### config.mk
export PLATFORM = ihp-sg13g2
export DESIGN_NAME = endat_pos_check
export DESIGN_NICKNAME = d
export VERILOG_FILES = /design/src/rtl/endat_pos_check.sv
export SDC_FILE = /design/constraint.sdc
export NUM_CORES = 1
export LEC_CHECK = 0
export CORE_MARGIN = 30
export CORE_UTILIZATION = 45
export CTS_CLUSTER_DIAMETER = 200
export DETAILED_ROUTE_END_ITERATION = 8
export DONT_BUFFER_PORTS = 1
export PLACE_DENSITY = 0.64
export SYNTH_ARGS = -nofsm -noshare
export SYNTH_HDL_FRONTEND = slang
export SYNTH_SLANG_ARGS = --single-unit
### constraint.sdc
create_clock -name enc_clk -period 2.15 [get_ports enc_clk]
set_input_delay 0.43 -clock enc_clk [delete_from_list [all_inputs] [get_ports enc_clk]]
set_output_delay 0.43 -clock enc_clk [all_outputs]
set_load 0.02 [all_outputs]
### src/rtl/endat_pos_check.sv
// endat_pos_check: bit-serial CRC check of EnDat position frames with modular delta output,
// error counting, consecutive-error fault latch and overrun detection.
module endat_pos_check #(
  parameter int POS_W   = 19,
  parameter int ERR_LIM = 4
) (
  input  logic              enc_clk,
  input  logic              rst_n,
  input  logic              enc_valid,
  input  logic [25:0]       enc_pos,
  input  logic [4:0]        crc,
  input  logic              fault_clr,
  output logic              out_valid,
  input  logic              out_ready,
  output logic [25:0]       out_pos,
  output logic [POS_W:0]    out_delta,
  output logic              out_first,
  output logic              crc_err,
  output logic              overrun,
  output logic              fault,
  output logic [15:0]       err_cnt
);
  localparam logic [1:0] S_IDLE  = 2'd0;
  localparam logic [1:0] S_CALC  = 2'd1;
  localparam logic [1:0] S_CHECK = 2'd2;
  localparam logic [1:0] S_OUT   = 2'd3;
  localparam logic [4:0] LAST_BIT = 5'(POS_W - 1);
  localparam logic [3:0] LIM      = 4'(ERR_LIM);

  logic [1:0]       r_state;
  logic             r_vld, r_vld_d, r_arm;
  logic [POS_W-1:0] r_pos, r_prev;
  logic [4:0]       r_crc_rx, r_crc, r_cnt;
  logic [3:0]       r_consec;

  logic             w_edge, w_fb, w_match, w_lim_hit;
  logic [4:0]       w_crc_nx;
  logic [POS_W-1:0] w_diff;
  logic [3:0]       w_consec_nx;
  logic [25:0]      w_pos_ext;

  always_comb begin
    w_edge      = r_vld & ~r_vld_d;
    w_fb        = r_crc[4] ^ r_pos[r_cnt];
    w_crc_nx    = {r_crc[3:0], 1'b0} ^ (w_fb ? 5'b01011 : 5'b00000);
    w_match     = (~r_crc == r_crc_rx);
    w_diff      = r_pos - r_prev;
    w_consec_nx = (r_consec == LIM) ? LIM : r_consec + 4'd1;
    w_lim_hit   = (w_consec_nx == LIM);
    w_pos_ext   = '0;
    w_pos_ext[POS_W-1:0] = r_pos;
  end

  always_ff @(posedge enc_clk or negedge rst_n) begin
    if (!rst_n) begin
      r_state   <= S_IDLE;
      r_vld     <= 1'b0;
      r_vld_d   <= 1'b0;
      r_arm     <= 1'b1;
      r_pos     <= '0;
      r_prev    <= '0;
      r_crc_rx  <= '0;
      r_crc     <= '0;
      r_cnt     <= '0;
      r_consec  <= '0;
      out_valid <= 1'b0;
      out_pos   <= '0;
      out_delta <= '0;
      out_first <= 1'b1;
      crc_err   <= 1'b0;
      overrun   <= 1'b0;
      fault     <= 1'b0;
      err_cnt   <= '0;
    end else begin
      r_vld   <= enc_valid;
      r_vld_d <= r_vld;
      crc_err <= 1'b0;
      if (fault_clr) begin
        fault    <= 1'b0;
        overrun  <= 1'b0;
        r_consec <= '0;
        r_arm    <= 1'b1;
      end
      if (w_edge && r_state != S_IDLE) overrun <= 1'b1;
      case (r_state)
        S_IDLE: if (w_edge) begin
          r_pos    <= enc_pos[POS_W-1:0];
          r_crc_rx <= crc;
          r_crc    <= 5'b11111;
          r_cnt    <= '0;
          r_state  <= S_CALC;
        end
        S_CALC: begin
          r_crc <= w_crc_nx;
          r_cnt <= r_cnt + 5'd1;
          if (r_cnt == LAST_BIT) r_state <= S_CHECK;
        end
        S_CHECK: if (!w_match) begin
          // a mismatch coincident with fault_clr still counts toward the fault
          crc_err  <= 1'b1;
          err_cnt  <= err_cnt + 16'(err_cnt != 16'hFFFF);
          r_consec <= w_consec_nx;
          if (w_lim_hit) fault <= 1'b1;
          r_state  <= S_IDLE;
        end else begin
          r_consec <= '0;
          r_prev   <= r_pos;
          if (fault) begin
            r_arm   <= 1'b1;
            r_state <= S_IDLE;
          end else begin
            out_valid <= 1'b1;
            out_pos   <= w_pos_ext;
            out_first <= r_arm;
            out_delta <= r_arm ? '0 : {w_diff[POS_W-1], w_diff};
            r_arm     <= 1'b0;
            r_state   <= S_OUT;
          end
        end
        default: if (out_ready) begin
          out_valid <= 1'b0;
          r_state   <= S_IDLE;
        end
      endcase
    end
  end
endmodule

==> results of run 1 <==
-- worst min-delay path by stage --
stage | from | end
2_1_floorplan | r_vld$_DFF_PN0_ | r_vld_d$_DFF_PN0_
3_3_place_gp | r_vld$_DFF_PN0_ | r_vld_d$_DFF_PN0_
3_5_place_dp | r_vld$_DFF_PN0_ | r_vld_d$_DFF_PN0_
4_1_cts | enc_valid | r_vld$_DFF_PN0_
5_1_grt | enc_valid | r_vld$_DFF_PN0_
6_report | enc_valid | r_vld$_DFF_PN0_
-- layout make-up --
type | count | share of cell area [%]
repair buffers | 30 | 1.94
inverters | 38 | 1.69
multi-input cells | 373 | 35.1
clock inverters | 7 | 0.310
flip-flops and latches | 121 | 48.3
clock buffers | 49 | 12.3
tie cells | 7 | 0.414
-- cells by family (layout without fill, tap and decap cells) --
logic type / Yosys count / in the layout / synth area share [%]
flops: 121 / 121 / 54.9
buf+inv: 84 / 124 / 5.28
xor+xnor: 48 / 48 / 6.45
other cells: 1 / 7 / 0.0672
compound gates: 94 / 94 / 8.51
mux: 61 / 61 / 11.0
simple gates: 170 / 170 / 13.8
-- sequential cells by signal, summed over array words and instances, names as in the netlist, 2 cells and up --
signal / count
out_delta: 19
r_pos: 19
r_crc: 5
r_cnt: 5
r_consec: 4
err_cnt: 16
r_state: 2
r_prev: 19
out_pos: 19
r_crc_rx: 5
-- what timing repair did --
item                                    in CTS  in global routing
setup buffers                                0                  2
endpoints found under the setup margin       0                  3
gates resized for setup                      0                  3
hold buffers                                 0                  0
-- layer usage --
| metal | up-vias | share of wire (%) |
|---|---|---|
| Metal5 | - | 0.066 |
| Metal4 | 4 | 1.4 |
| Metal3 | 54 | 44 |
| Metal2 | 1901 | 54 |
| Metal1 | 2130 | - |
-- critical path: cells and delay by family, from the launching register on --
family	cells	cell delay, ns
AND/OR/NAND/NOR	8	1.02
AO/OA/AOI/OAI	4	0.61
flip-flops	1	0.22
-- per-stage QoR --
| step | instance area [µm²] | total power [µW] | TNS [ns] |
|---|---|---|---|
| 6_report | 12300 | 8270 | 0 |
| 3_3_place_gp | 10700 | 5170 | 0 |
| 4_1_cts | 12200 | 8300 | 0 |
| 3_5_place_dp | 10700 | 5210 | 0 |
| 2_1_floorplan | 10800 | 4950 | 0 |
| 5_1_grt | 12300 | 8610 | -0.0179 |
-- cells in the final DEF (no fill, tap or decap) --
cell        n
nand3b_1    2
or2_1       6
dfrbpq_2    1
mux4_1      4
nand3_1    19
nand2b_2    1
nor3_2      2
nor2b_1    14
tielo       7
nand2_1    47
dfrbpq_1  120
o21ai_1    54
a21oi_1    16
a21o_1      7
nand4_1     4
inv_1      45
nor4_1      6
mux2_1     57
buf_16     16
nor3_1      9
xnor2_1    36
buf_1      27
nor2_1     24
or3_1       4
buf_8      34
nor2b_2     3
buf_2       2
a22oi_1    14
and4_1      2
nor2_2      1
a221oi_1    3
nand2b_1   22
xor2_1     12
or4_1       1
and2_1      3
-- power breakdown --
| group | internal [µW] | switching, µW |
|---|---|---|
| Combinational | 671 | 572 |
| Sequential | 3600 | 352 |
| Clock | 2210 | 859 |
==> qor.yml, run 1 <==
outcome: "finished, violations left"
violations: "max-fanout violations"
overflow: 0
start_kind: "flop"
worstSkewPairLatency_ns: 0.37
numCtsBuffers: 49
wl_per_cell_um: 31.4
critPathCaptureType: "flop"
netlist_area_um2: 10800
clock-root-buffer: "buf_8"
grt_pass1_vias: 4198
postLayoutCoreUtil_pct: 52.5
hold_ws_ns: 0.0907
die_area_um2: 46200
gp_congestion: 0.507
cts_max_level: 5
wl_metal4_um: 275
rr_startpoint: "r_pos[1]$_DFFE_PN0P_"
portBuffers: 0
finalWirelength_um: 19600
p_per_area_nw_per_um2: 674
synth_common_cells: "dfrbpq_1, mux2_1, o21ai_1"
cts_tree: "built"
drive_above_1_share_pct: 9.60
vias: 4089
metal3_usage_pct: 9.40
synth_flop_cell: "dfrbpq_1"
fillerInstances: 1246
cts_sinks: 121
worstPathCellList: "nor2b_1, nor3_2, nor2_2, o21ai_1, a221oi_1, nor4_1, or3_1, a221oi_1, or2_1, a221oi_1, or4_1, nand3_1"
min_delay_path_depth: 0
arrival_ns: 2.23
synth_top_area_share_pct: 54.9
rows: 40
wl_metal2_um: 10600
multiInputGateArea_um2: 4310
path_clk_slew_ns: 0.02
hold_viol: 0
antenna_left: 0
avgSynthCellArea_um2: 18.7
seq_area_frac_synth_pct: 54.9
leakage_uw: 0.784
r2r_slack_ns: 0.17
dr.first_iter.drc_count: 203
synthCells: 579
n_tap_cell: 0
synth_seq_cells: 121
instances_no_fill: 625
cp-startpoint: "r_pos[1]$_DFFE_PN0P_"
antenna_found_initial: 0
coreArea_um2: 23400
cp_slowest_stage_delay_ns: 0.25
dieHeight_um: 215
worstMarginPinSlew_ns: 0.471
critPathSlowestCell: "a221oi_1"
maxSlewHeadroom_pct: 81.2
finalSetupViolCount: 0
min_period_ns: 1.98
drc_errors: 0
metal4_usage_pct: 0
min_period_over_period_pct: 91.9
clock.fmax_ghz: 0.506
finalClockSkew_ns: 0.0101
vias_per_cell: 6.54
setup_slack_ns: 0.174
regArea_um2: 5930
grt_max_degree: 122
max-cap-violations: 0
wl_metal3_um: 8710
vdd_drop_max_mv: 9.55
drv_fanout: 1
cts_buffer_depth: 3
initial_core_util_pct: 46.2
yosysMostFrequentCell: "dfrbpq_1"
dp.cells: 567
path_class: "reg -> reg"
synth_cell_types: 33
yosysTopAreaCell: "dfrbpq_1"
crit_end: "out_delta[18]$_DFFE_PN0P_"
busiest_layer: "Metal2"
worstPathMaxFanout: 6
slew_violations: 0
grt_pass1_wl_um: 29700
pre_cts_ws_ns: 0.0793
worst_r2r_endpoint: "out_delta[18]$_DFFE_PN0P_"
crit_top_cell: "a221oi_1"
area_delta_synth_final_pct: 13.6
fin_nets: 656
die_width_um: 215
place_hpwl_um: 14100
yosysWarnings: 1
gr-usage-all-layers_pct: 5.76
io_pins: 103
worstHoldPathType: "in -> reg"
grtUsagemetal2_pct: 14.1
first_pass_iters: 4
rr_worst_depth: 12
crit_required_ns: 2.40
synth_top_cells_by_area: "dfrbpq_1, mux2_1, xnor2_1"
n_antenna_cell: 0
Note: power is estimated with default switching activity, not from simulation.
==> inputs of run 2 (changes only) <==
--- a/config.mk
+++ b/config.mk
@@ -5,12 +5,12 @@
 export SDC_FILE = /design/constraint.sdc
 export NUM_CORES = 1
 export LEC_CHECK = 0
+export BUFFER_PORTS_ARGS = -buffer_cell sg13g2_buf_2
 export CORE_MARGIN = 30
 export CORE_UTILIZATION = 45
 export CTS_CLUSTER_DIAMETER = 200
 export DETAILED_ROUTE_END_ITERATION = 8
-export DONT_BUFFER_PORTS = 1
-export PLACE_DENSITY = 0.64
+export PLACE_DENSITY = 0.69
 export SYNTH_ARGS = -nofsm -noshare
 export SYNTH_HDL_FRONTEND = slang
 export SYNTH_SLANG_ARGS = --single-unit
==> qor.yml, run 2 (synthesis gave the netlist of run 1 again) <==
rsz0062_at_grt: "false"
regArea_um2: 5930
worstSkewPairLatency_ns: 0.37
maxSlewHeadroom_pct: 87.5
gr-usage-all-layers_pct: 6.23
drv_fanout: 1
finalClockSkew_ns: 0.00988
grt_pass1_wl_um: 32600
die_area_um2: 46200
grt_pass1_vias: 4647
area_delta_synth_final_pct: 22.2
cts_tree: "built"
worstMarginPinSlew_ns: 0.313
postCtsHoldBufs: 0
antenna_left: 0
max-cap-violations: 0
slew_violations: 0
critPathCaptureType: "flop"
clock-root-buffer: "buf_8"
postLayoutCellArea_um2: 13200
cts_sinks: 121
n_antenna_cell: 0
rows: 40
dieHeight_um: 215
violations: "max-fanout violations"
initial_core_util_pct: 46.2
clock.fmax_ghz: 0.499
leakage_uw: 0.737
vias_per_cell: 6.09
path_class: "reg -> reg"
wl_metal3_um: 8820
worstPathMaxFanout: 6
outcome: "finished, violations left"
cts_buffer_depth: 3
vdd_drop_max_mv: 10.5
p_per_area_nw_per_um2: 634
die_width_um: 215
dr.first_iter.drc_count: 180
place_hpwl_um: 15800
wl_per_cell_um: 28.8
final_common_cell: "dfrbpq_1"
antenna_found_initial: 0
min_period_ns: 2.00
hold_ws_ns: 0.150
portBuffers: 88
wl_metal4_um: 579
finalSetupViolCount: 0
arrival_ns: 2.25
n_tap_cell: 0
multiInputGateArea_um2: 4310
min_period_over_period_pct: 93.2
path_clk_slew_ns: 0.03
numCtsBuffers: 49
cts_max_level: 5
fillerInstances: 1205
vias: 4447
overflow: 0
pre_cts_ws_ns: 0.0988
setup_slack_ns: 0.147
layout_common_cells: "dfrbpq_1, buf_2, mux2_1"
start_kind: "flop"
fin_nets: 761
wl_metal2_um: 11600
grt_max_degree: 17
setup_tns_ns: 0
placed_area_um2: 11600
r2r_slack_ns: 0.15
first_pass_iters: 5
gp_congestion: 0.501
hold_viol: 0
drive_above_1_share_pct: 20.3
io_pins: 103
crit_required_ns: 2.40
routed.top_layer: "Metal4"
coreArea_um2: 23400
finalWirelength_um: 21000
drc_errors: 0
worstHoldPathType: "in -> reg"
-- run 2: metal layers --
metal	GRT usage, %	up-vias
Metal2	16.2	2015
Metal1	-	2340
Metal4	0.0382	0
Metal3	9.41	92
Metal5	0	-
-- run 2: worst max-delay path: stages (launching register included) --
cell	delay, ns
dfrbpq_1	0.22
nor2b_1	0.17
nor3_2	0.09
nor2_2	0.08
o21ai_1	0.12
a221oi_1	0.23
nor4_1	0.09
or3_1	0.19
a221oi_1	0.15
or2_1	0.16
a221oi_1	0.10
or4_1	0.23
nand3_1	0.05
-- run 2: repair_timing --
action / in CTS / in global routing
setup buffers: 0 / 1
endpoints found under the setup margin: 0 / 3
gates resized for setup: 0 / 3
-- run 2: path summary, 6_finish.rpt --
check | startpoint | depth (start not counted) | endpoint
max | r_pos[1]$_DFFE_PN0P_ | 12 | out_delta[18]$_DFFE_PN0P_
min | enc_valid | 1 | r_vld$_DFF_PN0_
max reg2reg | r_pos[1]$_DFFE_PN0P_ | 12 | out_delta[18]$_DFFE_PN0P_
min reg2reg | r_vld$_DFF_PN0_ | 0 | r_vld_d$_DFF_PN0_
max in group asynchronous | rst_n | 3 | out_delta[9]$_DFFE_PN0P_
min in group asynchronous | rst_n | 1 | r_pos[17]$_DFFE_PN0P_
-- run 2: cell type report --
class                           instances  area share (%)
Tie cell                                7           0.385
Inverter                               38            1.57
Sequential cell                       121            44.9
Multi-Input combinational cell        373            32.7
Clock inverter                          7           0.289
Timing Repair Buffer                  135            8.78
Clock buffer                           49            11.4
-- run 2: metrics by stage --
step                      total power (µW)  utilization [%]  cells
after floorplan                       4950                -    585
after global placement                5220             49.8    673
after detailed placement              5280             49.8    673
after CTS                             8400             56.4    729
after global routing                  8720             56.5    730
final                                 8370             56.5    730
-- run 2: report_power, final --
group          switching (µW)  total [µW]  internal, µW
Clock                     876        3090          2210
Sequential                342        3940          3600
Combinational             638        1340           704
==> inputs of run 3 (changes only) <==
--- a/config.mk
+++ b/config.mk
@@ -6,7 +6,6 @@
 export NUM_CORES = 1
 export LEC_CHECK = 0
 export BUFFER_PORTS_ARGS = -buffer_cell sg13g2_buf_2
-export CORE_MARGIN = 30
 export CORE_UTILIZATION = 45
 export CTS_CLUSTER_DIAMETER = 200
 export DETAILED_ROUTE_END_ITERATION = 8
==> constraint.sdc (replaced) <==
create_clock -name enc_clk -period 2.4 [get_ports enc_clk]
set_input_delay 0.48 -clock enc_clk [delete_from_list [all_inputs] [get_ports enc_clk]]
set_output_delay 0.48 -clock enc_clk [all_outputs]
set_load 0.02 [all_outputs]
==> qor.yml, run 3 (synthesis gave the netlist of run 1 again) <==
outcome: "finished, violations left"
violations: "max-fanout violations"
busiest_layer: "Metal2"
p_sw_uw: 1640
drc_errors: 0
grt_max_degree: 17
cts_sinks: 121
cp_num_buf_inv: 0
critPathCaptureType: "flop"
grt_pass1_wl_um: 30800
grt_pass1_vias: 4704
start_kind: "flop"
dr.first_iter.drc_count: 165
worstHoldPathType: "in -> reg"
grtUsagemetal2_pct: 19.1
rows: 40
vdd_drop_max_mv: 12.2
hold_ws_ns: 0.206
place_hpwl_um: 14500
cp_slowest_stage_delay_ns: 0.24
post-cts-setup-buffers: 0
drive_above_1_share_pct: 19.9
clock-root-buffer: "buf_8"
worstPathCellList: "nor2b_1, nand2b_1, nor3_1, nand4_1, and4_1, nor4_1, or3_1, a221oi_1, or2_1, a221oi_1, or4_1, nand3_1"
metal4_usage_pct: 0
worstSkewPairLatency_ns: 0.36
final_common_cell: "dfrbpq_1"
io_pins: 103
setup_slack_ns: 0.295
worstMarginPinSlew_ns: 0.321
finalSetupViolCount: 0
worstPathMaxFanout: 6
portBuffers: 88
pre_cts_ws_ns: 0.293
cpLargestDelayFamily: "simple AND/OR/NAND/NOR gates"
layout_common_cells: "dfrbpq_1, buf_2, mux2_1"
crit_required_ns: 2.64
p_seq_share_pct: 47.2
min_period_over_period_pct: 87.7
leakage_uw: 0.734
die_width_um: 190
p_sw_share_pct: 22.0
postLayoutCellArea_um2: 13100
antenna_left: 0
antenna_found_initial: 0
cts_buffer_depth: 3
crit_top_cell: "a221oi_1"
fin_nets: 758
path_class: "reg -> reg"
rr_startpoint: "r_pos[9]$_DFFE_PN0P_"
initial_core_util_pct: 46.2
n_antenna_cell: 0
finalClockSkew_ns: 0.00443
gp_congestion: 0.519
die_area_um2: 36100
wl_per_cell_um: 26.8
postCtsHoldBufs: 0
combPwrFrac_pct: 16.0
area_delta_synth_final_pct: 21.7
rsz0062_at_grt: "false"
path_clk_slew_ns: 0.02
max-cap-violations: 0
min_delay_path_depth: 1
first_pass_iters: 4
r2r_slack_ns: 0.30
rr_worst_depth: 12
cts_tree: "built"
cts_resized: 0
worst_r2r_endpoint: "out_delta[18]$_DFFE_PN0P_"
p_per_area_nw_per_um2: 569
coreArea_um2: 23400
critPathSlowestCell: "dfrbpq_1"
finalWirelength_um: 19500
min_from: "enc_valid"
slew_violations: 0
numCtsBuffers: 49
overflow: 0
fillerInstances: 1240
min_period_ns: 2.10
n_tap_cell: 0
cts_max_level: 5
placed_area_um2: 11600
pwr-share-clk_pct: 36.8
maxSlewHeadroom_pct: 87.2
vias_per_cell: 6.11
p_int_uw: 5830
p_total_uw: 7470
dieHeight_um: 190
hold_path_end: "r_vld$_DFF_PN0_"
drv_fanout: 1
hold_viol: 0
vias: 4444
metal3_usage_pct: 11.2
setup_tns_ns: 0
clock.fmax_ghz: 0.475
gr-usage-all-layers_pct: 7.36
arrival_ns: 2.34
run 3: cell types whose count changed in the layout (fill, tap and decap cells not counted), sizes merged:
cell	delta
buf	-3
run 3: worst max-delay path by stage:
stage                               startpoint                   endpoint  slack [ns]  cells past startpoint
after floorplan           r_pos[1]$_DFFE_PN0P_  out_delta[18]$_DFFE_PN0P_        0.55                     14
after global placement    r_pos[1]$_DFFE_PN0P_  out_delta[18]$_DFFE_PN0P_        0.38                     12
after detailed placement  r_pos[9]$_DFFE_PN0P_  out_delta[18]$_DFFE_PN0P_        0.29                     12
after CTS                 r_pos[9]$_DFFE_PN0P_  out_delta[18]$_DFFE_PN0P_        0.26                     12
after global routing      r_pos[9]$_DFFE_PN0P_  out_delta[18]$_DFFE_PN0P_        0.07                     12
final                     r_pos[9]$_DFFE_PN0P_  out_delta[18]$_DFFE_PN0P_        0.30                     12
run 3: stage by stage:
stage / util (%) / instances
after floorplan: - / 585
after global placement: 49.7 / 671
after detailed placement: 49.7 / 671
after CTS: 56.3 / 727
after global routing: 56.3 / 727
final: 56.3 / 727
run 3: power groups by stage:
stage                     Combinational (µW)  Sequential, µW  Clock (µW)
after detailed placement                1180            3550           0
after global routing                    1320            3580        2890
after global placement                  1140            3540           0
after floorplan                         1050            3380           0
final                                   1200            3530        2750
after CTS                               1200            3530        2780
run 3: worst reg2reg max path, stage by stage, from the launching register on:
cell and delay (ns):
dfrbpq_1 0.24, nor2b_1 0.08, nand2b_1 0.15, nor3_1 0.18
nand4_1 0.16, and4_1 0.15, nor4_1 0.19, or3_1 0.19
a221oi_1 0.07, or2_1 0.16, a221oi_1 0.20, or4_1 0.15
nand3_1 0.07
run 3: layout make-up:
cell class                 instances  area [µm²]  area share [%]
clock buffer                      49        1500            11.4
tie                                7        50.8           0.386
inverter                          38         207            1.57
clock inverter                     7        38.1           0.290
multi-input combinational        373        4290            32.7
sequential                       121        5930            45.1
timing repair buffer             132        1120            8.54
run 3: per-layer routing:
metal	share of wire [%]	routed length [µm]
Metal2	56	10900
Metal3	43	8330
Metal4	1.4	271
Metal5	0.010	2
